==> src/rtl/control_bus_param.sv <==
// Single-master bus controller: latches a read/write request, runs
// SETUP and ACCESS phases with a ready handshake and an ACCESS timeout.
module control_bus_param #(
    parameter int DATA_W  = 8,
    parameter int ADDR_W  = 8,
    parameter int TIMEOUT = 15
) (
    input  logic              Clk,
    input  logic              Rst,
    input  logic              i_Inicio,
    input  logic [1:0]        Control_Salida,
    input  logic [DATA_W-1:0] Num8b,
    input  logic [DATA_W-1:0] RX,
    input  logic [DATA_W-1:0] RY,
    input  logic              i_Listo,
    input  logic [DATA_W-1:0] i_Bus_Datos_E,
    output logic [DATA_W-1:0] o_Bus_Datos_S,
    output logic [ADDR_W-1:0] o_Bus_Direccion_Datos,
    output logic              o_Lectura_Escritura,
    output logic              o_Habilitacion,
    output logic              o_Ocupado,
    output logic              o_Hecho,
    output logic              o_Error,
    output logic [DATA_W-1:0] o_Dato_Leido
);

    localparam int CW = $clog2(TIMEOUT + 1);
    localparam logic [CW-1:0] LAST = CW'(TIMEOUT - 1);

    typedef enum logic [1:0] {IDLE, SETUP, ACCESS, DONE} state_t;

    state_t                   state_q;
    logic [CW-1:0]            cnt_q;
    logic                     rd_q;
    logic [DATA_W-1:0]        sel_d;
    logic [DATA_W-1:0]        wdata_d;
    logic [ADDR_W+DATA_W-1:0] addr_ext;

    always_comb begin
        sel_d   = RX;
        wdata_d = '0;
        case (Control_Salida)
            2'b01:   sel_d   = RY;
            2'b10:   wdata_d = Num8b;
            2'b11:   wdata_d = RY;
            default: wdata_d = '0;
        endcase
    end

    // Zero-extend first so a narrower or wider address bus both work.
    assign addr_ext = {{ADDR_W{1'b0}}, sel_d};

    always_ff @(posedge Clk or negedge Rst) begin
        if (!Rst) begin
            state_q               <= IDLE;
            cnt_q                 <= '0;
            rd_q                  <= 1'b0;
            o_Bus_Datos_S         <= '0;
            o_Bus_Direccion_Datos <= '0;
            o_Lectura_Escritura   <= 1'b0;
            o_Habilitacion        <= 1'b0;
            o_Ocupado             <= 1'b0;
            o_Hecho               <= 1'b0;
            o_Error               <= 1'b0;
            o_Dato_Leido          <= '0;
        end else begin
            o_Hecho <= 1'b0;
            o_Error <= 1'b0;
            case (state_q)
                IDLE: begin
                    if (i_Inicio && Control_Salida != 2'b00) begin
                        state_q               <= SETUP;
                        o_Ocupado             <= 1'b1;
                        o_Bus_Direccion_Datos <= addr_ext[ADDR_W-1:0];
                        o_Bus_Datos_S         <= wdata_d;
                        o_Lectura_Escritura   <= Control_Salida[1];
                        rd_q                  <= (Control_Salida == 2'b01);
                    end
                end
                SETUP: begin
                    state_q        <= ACCESS;
                    o_Habilitacion <= 1'b1;
                    cnt_q          <= '0;
                end
                ACCESS: begin
                    // Ready on the final counted cycle still wins over timeout.
                    if (i_Listo || cnt_q == LAST) begin
                        state_q               <= DONE;
                        cnt_q                 <= '0;
                        o_Habilitacion        <= 1'b0;
                        o_Bus_Datos_S         <= '0;
                        o_Bus_Direccion_Datos <= '0;
                        o_Lectura_Escritura   <= 1'b0;
                        o_Hecho               <= 1'b1;
                        o_Error               <= !i_Listo;
                        if (i_Listo && rd_q) begin
                            o_Dato_Leido <= i_Bus_Datos_E;
                        end
                    end else begin
                        cnt_q <= cnt_q + 1'b1;
                    end
                end
                DONE: begin
                    state_q   <= IDLE;
                    o_Ocupado <= 1'b0;
                end
                default: state_q <= IDLE;
            endcase
        end
    end

endmodule

==> config.mk <==
export PLATFORM = asap7
export DESIGN_NAME = control_bus_param
export DESIGN_NICKNAME = d
export VERILOG_FILES = /design/src/rtl/control_bus_param.sv
export SDC_FILE = /design/constraint.sdc
export NUM_CORES = 1
export LEC_CHECK = 0
export BUFFER_PORTS_ARGS = -buffer_cell BUFx4_ASAP7_75t_R
export CORE_MARGIN = 1.5
export CORE_UTILIZATION = 40
export CORNER = WC
export CTS_BUF_LIST = BUFx16f_ASAP7_75t_R
export CTS_CLUSTER_SIZE = 8
export DETAILED_ROUTE_END_ITERATION = 8
export PLACE_DENSITY = 0.68
export SYNTH_ARGS = -nofsm -noshare
export SYNTH_HDL_FRONTEND = slang
export SYNTH_SLANG_ARGS = --single-unit
==> constraint.sdc <==
# times in ps, capacitances in fF
create_clock -name Clk -period 420 [get_ports Clk]
set_input_delay 84 -clock Clk [delete_from_list [all_inputs] [get_ports Clk]]
set_output_delay 84 -clock Clk [all_outputs]
set_load 0.5 [all_outputs]
==> metrics.txt, run 1 <==
post_cts resized 0; clock power share 24.2%; unrepaired setup endpoints after global routing no; std cell rows 30; port bufs 66; sequential element share of the synthesized area 47.90%; initial DRC count between 50 and 60; Layout Nets 338; pre-CTS setup slack around 38 ps; Tcrit/Tclk final 90.12%; Worst Hold Class input port to asynchronous set/reset pin; Clock Pin Slew Worst Setup and Hold Paths 14 ps; R2R Path Start state_q[0]; Post-DP Area between 30 and 40 um^2; fin area just under 40 um^2; Ys Warns 1; Final Hold Viols 0; Setup crit end kind flip-flop; remaining global-route overflow 0; Flop pwr share about a third; flip-flop and latch count after synthesis 36; Area Overhead vs Synth 37.05%; power per cell area 10380 nW/um^2; Max-cap violations 0; Tot GR Track Use 5.602%; CTS H-tree depth 2; Cells after DPL approximately 350; fmax roughly 2600 MHz; core area 68.23 um^2; Worst EP arrival approximately 400 ps; Finished Layout Cells 361; NetSw between 0.0001 and 0.00015 W; drt pass-1 iters 3; Netlist cell types 28; Leak 426.9 nW; ratio of cells with drive above 1 in the final layout 39.20%; hold-fix buffers at CTS 0; ant diodes 0; vias in the first global route 2004; internal power approximately 0.00028 W; Root Buffer BUFx16f; routed len/inst 1.629 um; CP cell instances OA211x2 -> AND2x4 -> AO21x2 -> OAI22x1; io pins 67; FF-to-FF setup slack 41 ps; kind of critical path flip-flop to flip-flop; CP delay by family, top compound AO/OA/AOI/OAI gates; Post-CTS Setup Inserts 0; Routability Congestion 0.5319; cell count after synthesis 204; first-pass GRT wire length between 900 and 1000 um; Slew Viols, Final 0; WP buf/inv 0; Sw Ratio between 30% and 40%; mapped cell area 28.49 um^2; Synth Area per Inst 0.1397 um^2; worst-skew pair later-pin latency around 55 ps; DR vias 2047; Critical-path top delay cell DFFASRHQNx1; Routed WL 588 um; # DRC 0; largest net degree at the start of global routing 37; Peak VDD IR 2.699 mV; Final setup viols 0; CP peak stage delay 113 ps; status finished clean; Initial Utilization 41.75%; CTS tree done; Slew HR between 50% and 60%; CP Data Required Time 440 ps; fin crit period 378.5 ps; Setup Skew slightly below 3 ps; Num CTS Buffers 5; post-route ant nets 0; die height 11.44 um; combinational power share 41.9%; Die X 11.44 um; vias per cell 5.670; worst setup slack after layout 41.48 ps; Setup TNS 0 ps; HPWL after DPL 476.7 um; Finished Core Util 57.22%; Die ar. roughly 130 um^2; Worst Path Max Fanout 10; clk sinks 36; Worst Setup SP state_q[0]; Setup crit start kind flip-flop; Bufs on Longest Clock Path 2; Slew @ Worst Pin 134.6 ps
-- final timing paths --
path                            cells after the start                  endpoint
worst min register to register                      1  o_Bus_Direccion_Datos[3]
worst max register to register                      4  o_Bus_Direccion_Datos[7]
worst max-delay path                                4  o_Bus_Direccion_Datos[7]
max in group asynchronous                           1          o_Bus_Datos_S[1]
worst min-delay path                                1           o_Dato_Leido[2]
min in group Clk                                    3  o_Bus_Direccion_Datos[6]
-- stage by stage --
| step | hold WS [ps] | total power [W] |
|---|---|---|
| 2_1_floorplan | 55.75 | 0.0002569 |
| 3_3_place_gp | 83.46 | 0.0003089 |
| 3_5_place_dp | 83.02 | 0.0003102 |
| 4_1_cts | 58.70 | 0.0004096 |
| 5_1_grt | 57.44 | 0.0004222 |
| 6_report | 55.52 | 0.0004053 |
-- per-layer routing --
layer  global-route usage [%]  wire length [um]  vias up
M1                          -                 -      815
M2                      11.41               217     1082
M3                      10.61               269      119
M4                      3.616                75       31
M5                      1.942                26        0
M6                          0                 0        0
M7                          0                 0        -
-- synthesized netlist by cell type --
cell type / n / area [um^2]
INVx1: 38 / 1.662
DFFASRHQNx1: 36 / 13.65
AND2x2: 19 / 1.662
AO21x1: 14 / 1.225
BUFx2: 13 / 0.9477
NAND2x1: 12 / 1.050
AND3x1: 10 / 0.8748
AO32x1: 9 / 1.050
AOI21x1: 9 / 1.050
OA21x2: 9 / 0.9185
OAI22x1: 8 / 1.166
OR4x1: 4 / 0.4082
BUFx3: 3 / 0.2624
OAI21x1: 3 / 0.3499
AO21x2: 2 / 0.2041
BUFx6f: 2 / 0.2916
OA211x2: 2 / 0.2333
AND2x4: 1 / 0.1458
AO31x2: 1 / 0.2333
AOI211x1: 1 / 0.1750
BUFx12f: 1 / 0.2624
INVx2: 1 / 0.05832
NAND2x2: 1 / 0.1458
NOR2x1: 1 / 0.08748
OR2x2: 1 / 0.08748
OR3x1: 1 / 0.08748
TIEHIx1: 1 / 0.04374
XOR2x2: 1 / 0.1604
-- state kept, by name, indices dropped and copies added (netlist names) --
register               count
o_Bus_Direccion_Datos      8
o_Lectura_Escritura        1
o_Error                    1
o_Bus_Datos_S              8
state_q                    2
o_Hecho                    1
o_Ocupado                  1
o_Dato_Leido               8
o_Habilitacion             1
cnt_q                      4
rd_q                       1
-- worst register-to-register path, delay by kind of cell (launching register included) --
kind	cells	stage delay [ps]
and+or+nand+nor	1	42
DFF	1	113
AOI/OAI and AO/OA	3	190
-- power by group through the flow --
stage | registers (W) | logic (W) | clock network (W)
after global routing | 0.000140 | 0.000180 | 0.000103
after CTS | 0.000138 | 0.000172 | 0.0000998
after global placement | 0.000138 | 0.000171 | 0
after detailed placement | 0.000139 | 0.000172 | 0
final | 0.000137 | 0.000170 | 0.0000982
after floorplan | 0.000136 | 0.000121 | 0
-- cell usage in the layout, fill, tap and decap left out --
| cell type | count |
|---|---|
| AND3x1 | 10 |
| BUFx16f | 5 |
| OA211x2 | 2 |
| OR4x1 | 4 |
| AO31x2 | 1 |
| BUFx4 | 66 |
| INVx4 | 1 |
| OR2x2 | 1 |
| TIEHIx1 | 36 |
| AO21x1 | 14 |
| INVx2 | 2 |
| NAND2x1 | 12 |
| XOR2x2 | 1 |
| OAI21x1 | 3 |
| NAND2x2 | 1 |
| AND2x4 | 1 |
| OA21x2 | 9 |
| OAI22x1 | 8 |
| DFFASRHQNx1 | 36 |
| AOI211x1 | 1 |
| NOR2x1 | 1 |
| OR3x1 | 1 |
| AO21x2 | 2 |
| AOI21x1 | 9 |
| AO32x1 | 9 |
| INVx1 | 39 |
| AND2x2 | 19 |
| BUFx2 | 7 |
-- cell type report --
class | instances | area [um^2]
clock buffer | 5 | 1.604
clock inverter | 3 | 0.1895
fill | 385 | 29.19
inverter | 39 | 1.720
multi-input combinational | 109 | 11.31
sequential | 36 | 13.65
tap | 60 | 1.750
tie | 36 | 1.575
timing repair buffer | 73 | 7.246
-- cell families (layout without fill, tap and decap cells) --
| family | Yosys count | after routing | share of synthesized area (%) |
|---|---|---|---|
| other | 1 | 36 | 0.1535 |
| buffers and inverters | 58 | 120 | 12.23 |
| and+or+nand+nor | 50 | 50 | 15.97 |
| xor gates and xnor gates | 1 | 1 | 0.5629 |
| DFF | 36 | 36 | 47.90 |
| AOI/OAI and AO/OA | 58 | 58 | 23.18 |
Note: power is estimated with default switching activity, not from simulation.
==> run 2, diff against run 1 <==
--- a/config.mk
+++ b/config.mk
@@ -12,7 +12,7 @@
 export CTS_BUF_LIST = BUFx16f_ASAP7_75t_R
 export CTS_CLUSTER_SIZE = 8
 export DETAILED_ROUTE_END_ITERATION = 8
-export PLACE_DENSITY = 0.68
+export PLACE_DENSITY_LB_ADDON = 0.25
 export SYNTH_ARGS = -nofsm -noshare
 export SYNTH_HDL_FRONTEND = slang
 export SYNTH_SLANG_ARGS = --single-unit
==> constraint.sdc (replaced) <==
# times in ps, capacitances in fF
create_clock -name Clk -period 420 [get_ports Clk]
set_input_delay 0 -clock Clk [delete_from_list [all_inputs] [get_ports Clk]]
set_output_delay 0 -clock Clk [all_outputs]
set_load 0.5 [all_outputs]
==> metrics.txt, run 2 (synthesized netlist as in run 1, its figures left out) <==
Slew @ Worst Pin 202.5 ps (+67.88 ps); core area 68.23 um^2 (unchanged); Slew HR 36.71% (-21 points); most common cell after layout, fill and taps aside BUFx4; fin crit period 367.8 ps (-10.67 ps); Clock Pin Slew Worst Setup and Hold Paths 15 ps (about the same); Area Overhead vs Synth 42.22%; Setup Skew 3.043 ps (+0.1482 ps); Setup crit end o_Dato_Leido[4]; port bufs 66 (unchanged); Final Hold Viols 0 (unchanged); DR vias 2187 (+6.8%); remaining global-route overflow 0 (unchanged); clk sinks 36 (unchanged); FF-to-FF setup slack 52 ps (+11 ps); power per cell area 10130 nW/um^2 (-2.4%); vias in the first global route 2189 (+9.2%); Max-cap violations 0 (unchanged); # DRC 0 (unchanged); Setup TNS 0 ps (unchanged); CP peak stage delay 83 ps (-29 ps); largest net degree at the start of global routing 31 (-16%); Critical-path top delay cell DFFASRHQNx1; Root Buffer BUFx16f; HPWL after DPL 468.1 um (-1.8%); Peak VDD IR 3.111 mV (+15%); Layout Nets 357 (+5.6%); Routed WL 625 um (+6.3%); routed len/inst 1.645 um (+0.98%); Final setup viols 0 (unchanged); Leak 447.3 nW (+4.8%); CTS tree done; ant diodes 0 (unchanged); fill count 369 (-4.2%); Tot GR Track Use 5.935% (+0.33 points); Worst Path Max Fanout 16 (+6); drt pass-1 iters 3 (unchanged); Top Registers o_Bus_Datos_S x8, o_Bus_Direccion_Datos x8, o_Dato_Leido x8; unrepaired setup endpoints after global routing no; die height 11.44 um (unchanged); post-route ant nets 0 (unchanged); Worst Hold Class input port to flip-flop; Setup crit start kind flip-flop; Finished Core Util 59.38% (+2.2 points); vias per cell 5.755 (+1.5%); ratio of cells with drive above 1 in the final layout 43.13% (+3.9 points); Tcrit/Tclk final 87.58% (-2.5 points); initial DRC count 80 (+48%); Slew Viols, Final 0 (unchanged); CP Data Required Time 443 ps (+3 ps); total power 0.0004106 W (+1.3%); Worst EP arrival 391 ps (-7 ps); std cell rows 30 (unchanged); R2R Path Start state_q[0]; r2r endpoint o_Dato_Leido[4]; worst-skew pair later-pin latency 55 ps (about the same); Num CTS Buffers 5 (unchanged); Routability Congestion 0.5440 (+2.3%); Die X 11.44 um (unchanged); kind of critical path flip-flop to flip-flop; first-pass GRT wire length 1024 um (+6.0%); Initial Utilization 41.75% (unchanged); CTS H-tree depth 2 (unchanged); Reg2Reg Depth 6 (+2); fmax 2719 MHz (+2.9%); status finished clean; io pins 67 (unchanged); CP cell instances BUFx2 -> INVx2 -> OR4x1 -> BUFx3 -> NAND2x1 -> OA21x2; most frequent cells in the layout BUFx4, INVx1, DFFASRHQNx1, TIEHIx1, BUFx2; Setup crit end kind flip-flop; Bufs on Longest Clock Path 2 (unchanged); HP Start Control_Salida[1]; Die ar. 130.9 um^2 (unchanged); Worst Setup SP state_q[0]
[run 2: routing by layer]
layer	up-vias	routed length (um)	global-route usage, %
M5	0	25	2.065
M4	35	80	4.184
M7	-	0	0
M1	853	-	-
M2	1174	227	11.57
M6	0	0	0
M3	125	291	11.41
[run 2: repair_timing]
item	in CTS	in global routing
setup buffers	0	0
gates resized for setup	0	0
hold buffers	21	0
hold endpoints to repair	53	0
[run 2: worst max-delay path, delay by kind of cell, from the launching register on]
family	cells	cell delay, ps
flip-flops	1	83
AND/OR/NAND/NOR	2	85
buffers and inverters	3	129
AO/OA/AOI/OAI	1	34
[run 2: final cells by class]
class | count | area [um^2] | area share, %
clock buffer | 5 | 1.604 | 3.958
clock inverter | 3 | 0.1895 | 0.4678
inverter | 39 | 1.720 | 4.246
multi-input combinational | 109 | 11.31 | 27.92
sequential | 36 | 13.65 | 33.68
tap | 60 | 1.750 | 4.318
tie | 36 | 1.575 | 3.886
timing repair buffer | 92 | 8.719 | 21.52
[run 2: stage by stage]
step,setup slack [ps],hold slack (ps),cell area (um^2),cells
6_report,52.15,5.683,40.52,380
3_5_place_dp,57.20,35.30,37.19,351
4_1_cts,52.85,4.748,40.52,380
5_1_grt,42.03,5.218,40.52,380
3_3_place_gp,61.40,35.49,37.19,351
2_1_floorplan,56.62,-28.25,30.02,239
[run 2: how the worst min path moves through the flow]
stage	end	slack, ps	cells after the start
after floorplan	cnt_q[0]	-28	0
after global placement	o_Dato_Leido[3]	35	1
after detailed placement	o_Dato_Leido[3]	35	1
after CTS	o_Bus_Datos_S[5]	5	2
after global routing	o_Bus_Datos_S[5]	5	2
final	o_Bus_Datos_S[5]	6	2
[run 2: report_power, final]
| part | total, W | leakage (nW) | switching (W) | internal, W |
|---|---|---|---|---|
| sequential | 0.000138 | 79.9 | 0.0000206 | 0.000117 |
| clock | 0.0000989 | 37.8 | 0.0000331 | 0.0000657 |
| combinational | 0.000174 | 330 | 0.0000717 | 0.000102 |
==> run 3, diff against run 2 <==
==> constraint.sdc (replaced) <==
# times in ps, capacitances in fF
create_clock -name Clk -period 413 [get_ports Clk]
set_input_delay 0 -clock Clk [delete_from_list [all_inputs] [get_ports Clk]]
set_output_delay 0 -clock Clk [all_outputs]
set_load 0.5 [all_outputs]
==> metrics.txt, run 3 (synthesized netlist as in run 1, its figures left out) <==
r2r endpoint o_Dato_Leido[2]; Setup crit start kind flip-flop; Worst Hold Depth 2 (unchanged); first-pass GRT wire length 1031 um (+0.68%); Post-DP Area 37.14 um^2 (-0.16%); CP cell instances BUFx2 -> INVx2 -> OR4x1 -> BUFx3 -> NAND2x1 -> OA21x2; Slew Viols, Final 0 (unchanged); internal power 0.0002883 W (+1.2%); R2R Path Start state_q[0]; Layout Nets 357 (unchanged); io pins 67 (unchanged); power per cell area 10250 nW/um^2 (+1.1%); std cell rows 30 (unchanged); pre-CTS setup slack 50.40 ps (-6.808 ps); Critical-path top delay cell DFFASRHQNx1; drt pass-1 iters 2 (-1); Final setup viols 0 (unchanged); port bufs 66 (unchanged); vias per cell 5.739 (-0.27%); initial DRC count 75 (-6.3%); Setup crit end kind flip-flop; Reg2Reg Depth 6 (unchanged); fin crit period 363.9 ps (-3.965 ps); Tcrit/Tclk final 88.11% (+0.52 points); vias in the first global route 2207 (+0.82%); Top Registers o_Bus_Datos_S x8, o_Bus_Direccion_Datos x8, o_Dato_Leido x8; Worst EP arrival 387 ps (-4 ps); Setup TNS 0 ps (unchanged); Max-cap violations 0 (unchanged); DRT M2 WL 217 um (-4.4%); status finished clean; Final Hold Viols 0 (unchanged); CP delay by family, top buffers and inverters; post_cts resized 0 (unchanged); worst setup slack after layout 49.12 ps (-3.035 ps); post-route ant nets 0 (unchanged); Tot GR Track Use 5.966% (+0.031 points); routed len/inst 1.639 um (-0.32%); M4 WL post-DR 83 um (+3.8%); WP buf/inv 3 (unchanged); NetSw 0.0001257 W (+0.28%); clk sinks 36 (unchanged); Leak 445.6 nW (-0.39%); Initial Utilization 41.75% (unchanged); Sw Ratio 30.34% (-0.20 points); kind of critical path flip-flop to flip-flop; combinational power share 42.3% (about the same); Worst Hold End o_Bus_Datos_S[6]; Peak VDD IR 3.191 mV (+2.6%); most frequent cells in the layout BUFx4, INVx1, DFFASRHQNx1, TIEHIx1, BUFx2; Routed WL 623 um (-0.32%); Clock Pin Slew Worst Setup and Hold Paths 14 ps (about the same); CP Data Required Time 436 ps (-7 ps); most common cell after layout, fill and taps aside BUFx4; ratio of cells with drive above 1 in the final layout 42.81% (-0.31 points); DR vias 2181 (-0.27%); ant diodes 0 (unchanged); total power 0.0004145 W (+0.93%); Bufs on Longest Clock Path 2 (unchanged); Num CTS Buffers 5 (unchanged); Die ar. 130.9 um^2 (unchanged); CTS tree done; largest net degree at the start of global routing 27 (-13%); die height 11.44 um (unchanged); # DRC 0 (unchanged); Root Buffer BUFx16f; remaining global-route overflow 0 (unchanged); Routability Congestion 0.5421 (-0.35%); unrepaired setup endpoints after global routing no; HP Start Control_Salida[1]; Setup Skew 2.945 ps (-0.09816 ps); Slew @ Worst Pin 175.9 ps (-26.65 ps); HPWL after DPL 487.5 um (+4.1%); worst-skew pair later-pin latency 55 ps (about the same); clock power share 24.1% (about the same); fin area 40.44 um^2 (-0.18%); Die X 11.44 um (unchanged); core area 68.23 um^2 (unchanged); FF-to-FF setup slack 49 ps (-3 ps); Worst Hold Class input port to flip-flop; wire length on M3 304 um (+4.5%); CP peak stage delay 83 ps (about the same); Flop pwr share 33.6% (about the same); Worst Path Max Fanout 16 (unchanged); fmax 2748 MHz (+1.1%); Area Overhead vs Synth 41.97%; CTS H-tree depth 2 (unchanged); Slew HR 45.04% (+8.3 points)
## run 3: layout make-up
type                    count  area [um^2]
multi-input cells         109        11.31
flip-flops and latches     36        13.65
repair buffers             92        8.661
fillers                   381        27.79
inverters                  39        1.720
tie cells                  36        1.575
well taps                  60        1.750
clock buffers               5        1.604
clock inverters             3       0.1750
## run 3: through the flow
stage	utilization, %	hold slack [ps]	cells
final	59.27	7.938	380
after global routing	59.27	8.200	380
after CTS	59.27	6.257	380
after detailed placement	54.42	35.17	351
after global placement	54.42	35.10	351
after floorplan	-	-28.25	239
## run 3: worst max-delay path by stage
stage	from	end	slack [ps]	cells after the start
2_1_floorplan	state_q[0]	o_Lectura_Escritura	50	6
5_1_grt	state_q[0]	o_Dato_Leido[3]	34	6
3_5_place_dp	state_q[0]	o_Dato_Leido[0]	50	6
3_3_place_gp	state_q[0]	o_Dato_Leido[4]	59	6
6_report	state_q[0]	o_Dato_Leido[2]	49	6
4_1_cts	state_q[0]	o_Dato_Leido[2]	49	6
## run 3: worst reg2reg max path: stages, from the launching register on
cell and delay, ps:
DFFASRHQNx1 83, BUFx2 51, INVx2 26, OR4x1 60
BUFx3 52, NAND2x1 26, OA21x2 34
## run 3: power by group through the flow
stage          Clock (W)  Combinational, W  Sequential, W
4_1_cts         0.000101          0.000178       0.000140
3_5_place_dp           0          0.000175       0.000141
2_1_floorplan          0          0.000123       0.000138
6_report       0.0000998          0.000175       0.000139
5_1_grt         0.000104          0.000186       0.000142
3_3_place_gp           0          0.000173       0.000140
## run 3: what timing repair did
item	4_1_cts	5_1_grt
hold buffers	21	0
endpoints found under the hold margin	53	0
setup buffers	0	0
## run 3: routing by layer
metal	vias up	part of all wire (%)	GRT usage (%)
M3	130	49	12.12
M1	853	-	-
M5	0	2.7	1.572
M4	30	13	4.065
M7	-	0	0
M6	0	0	0
M2	1168	35	11.43
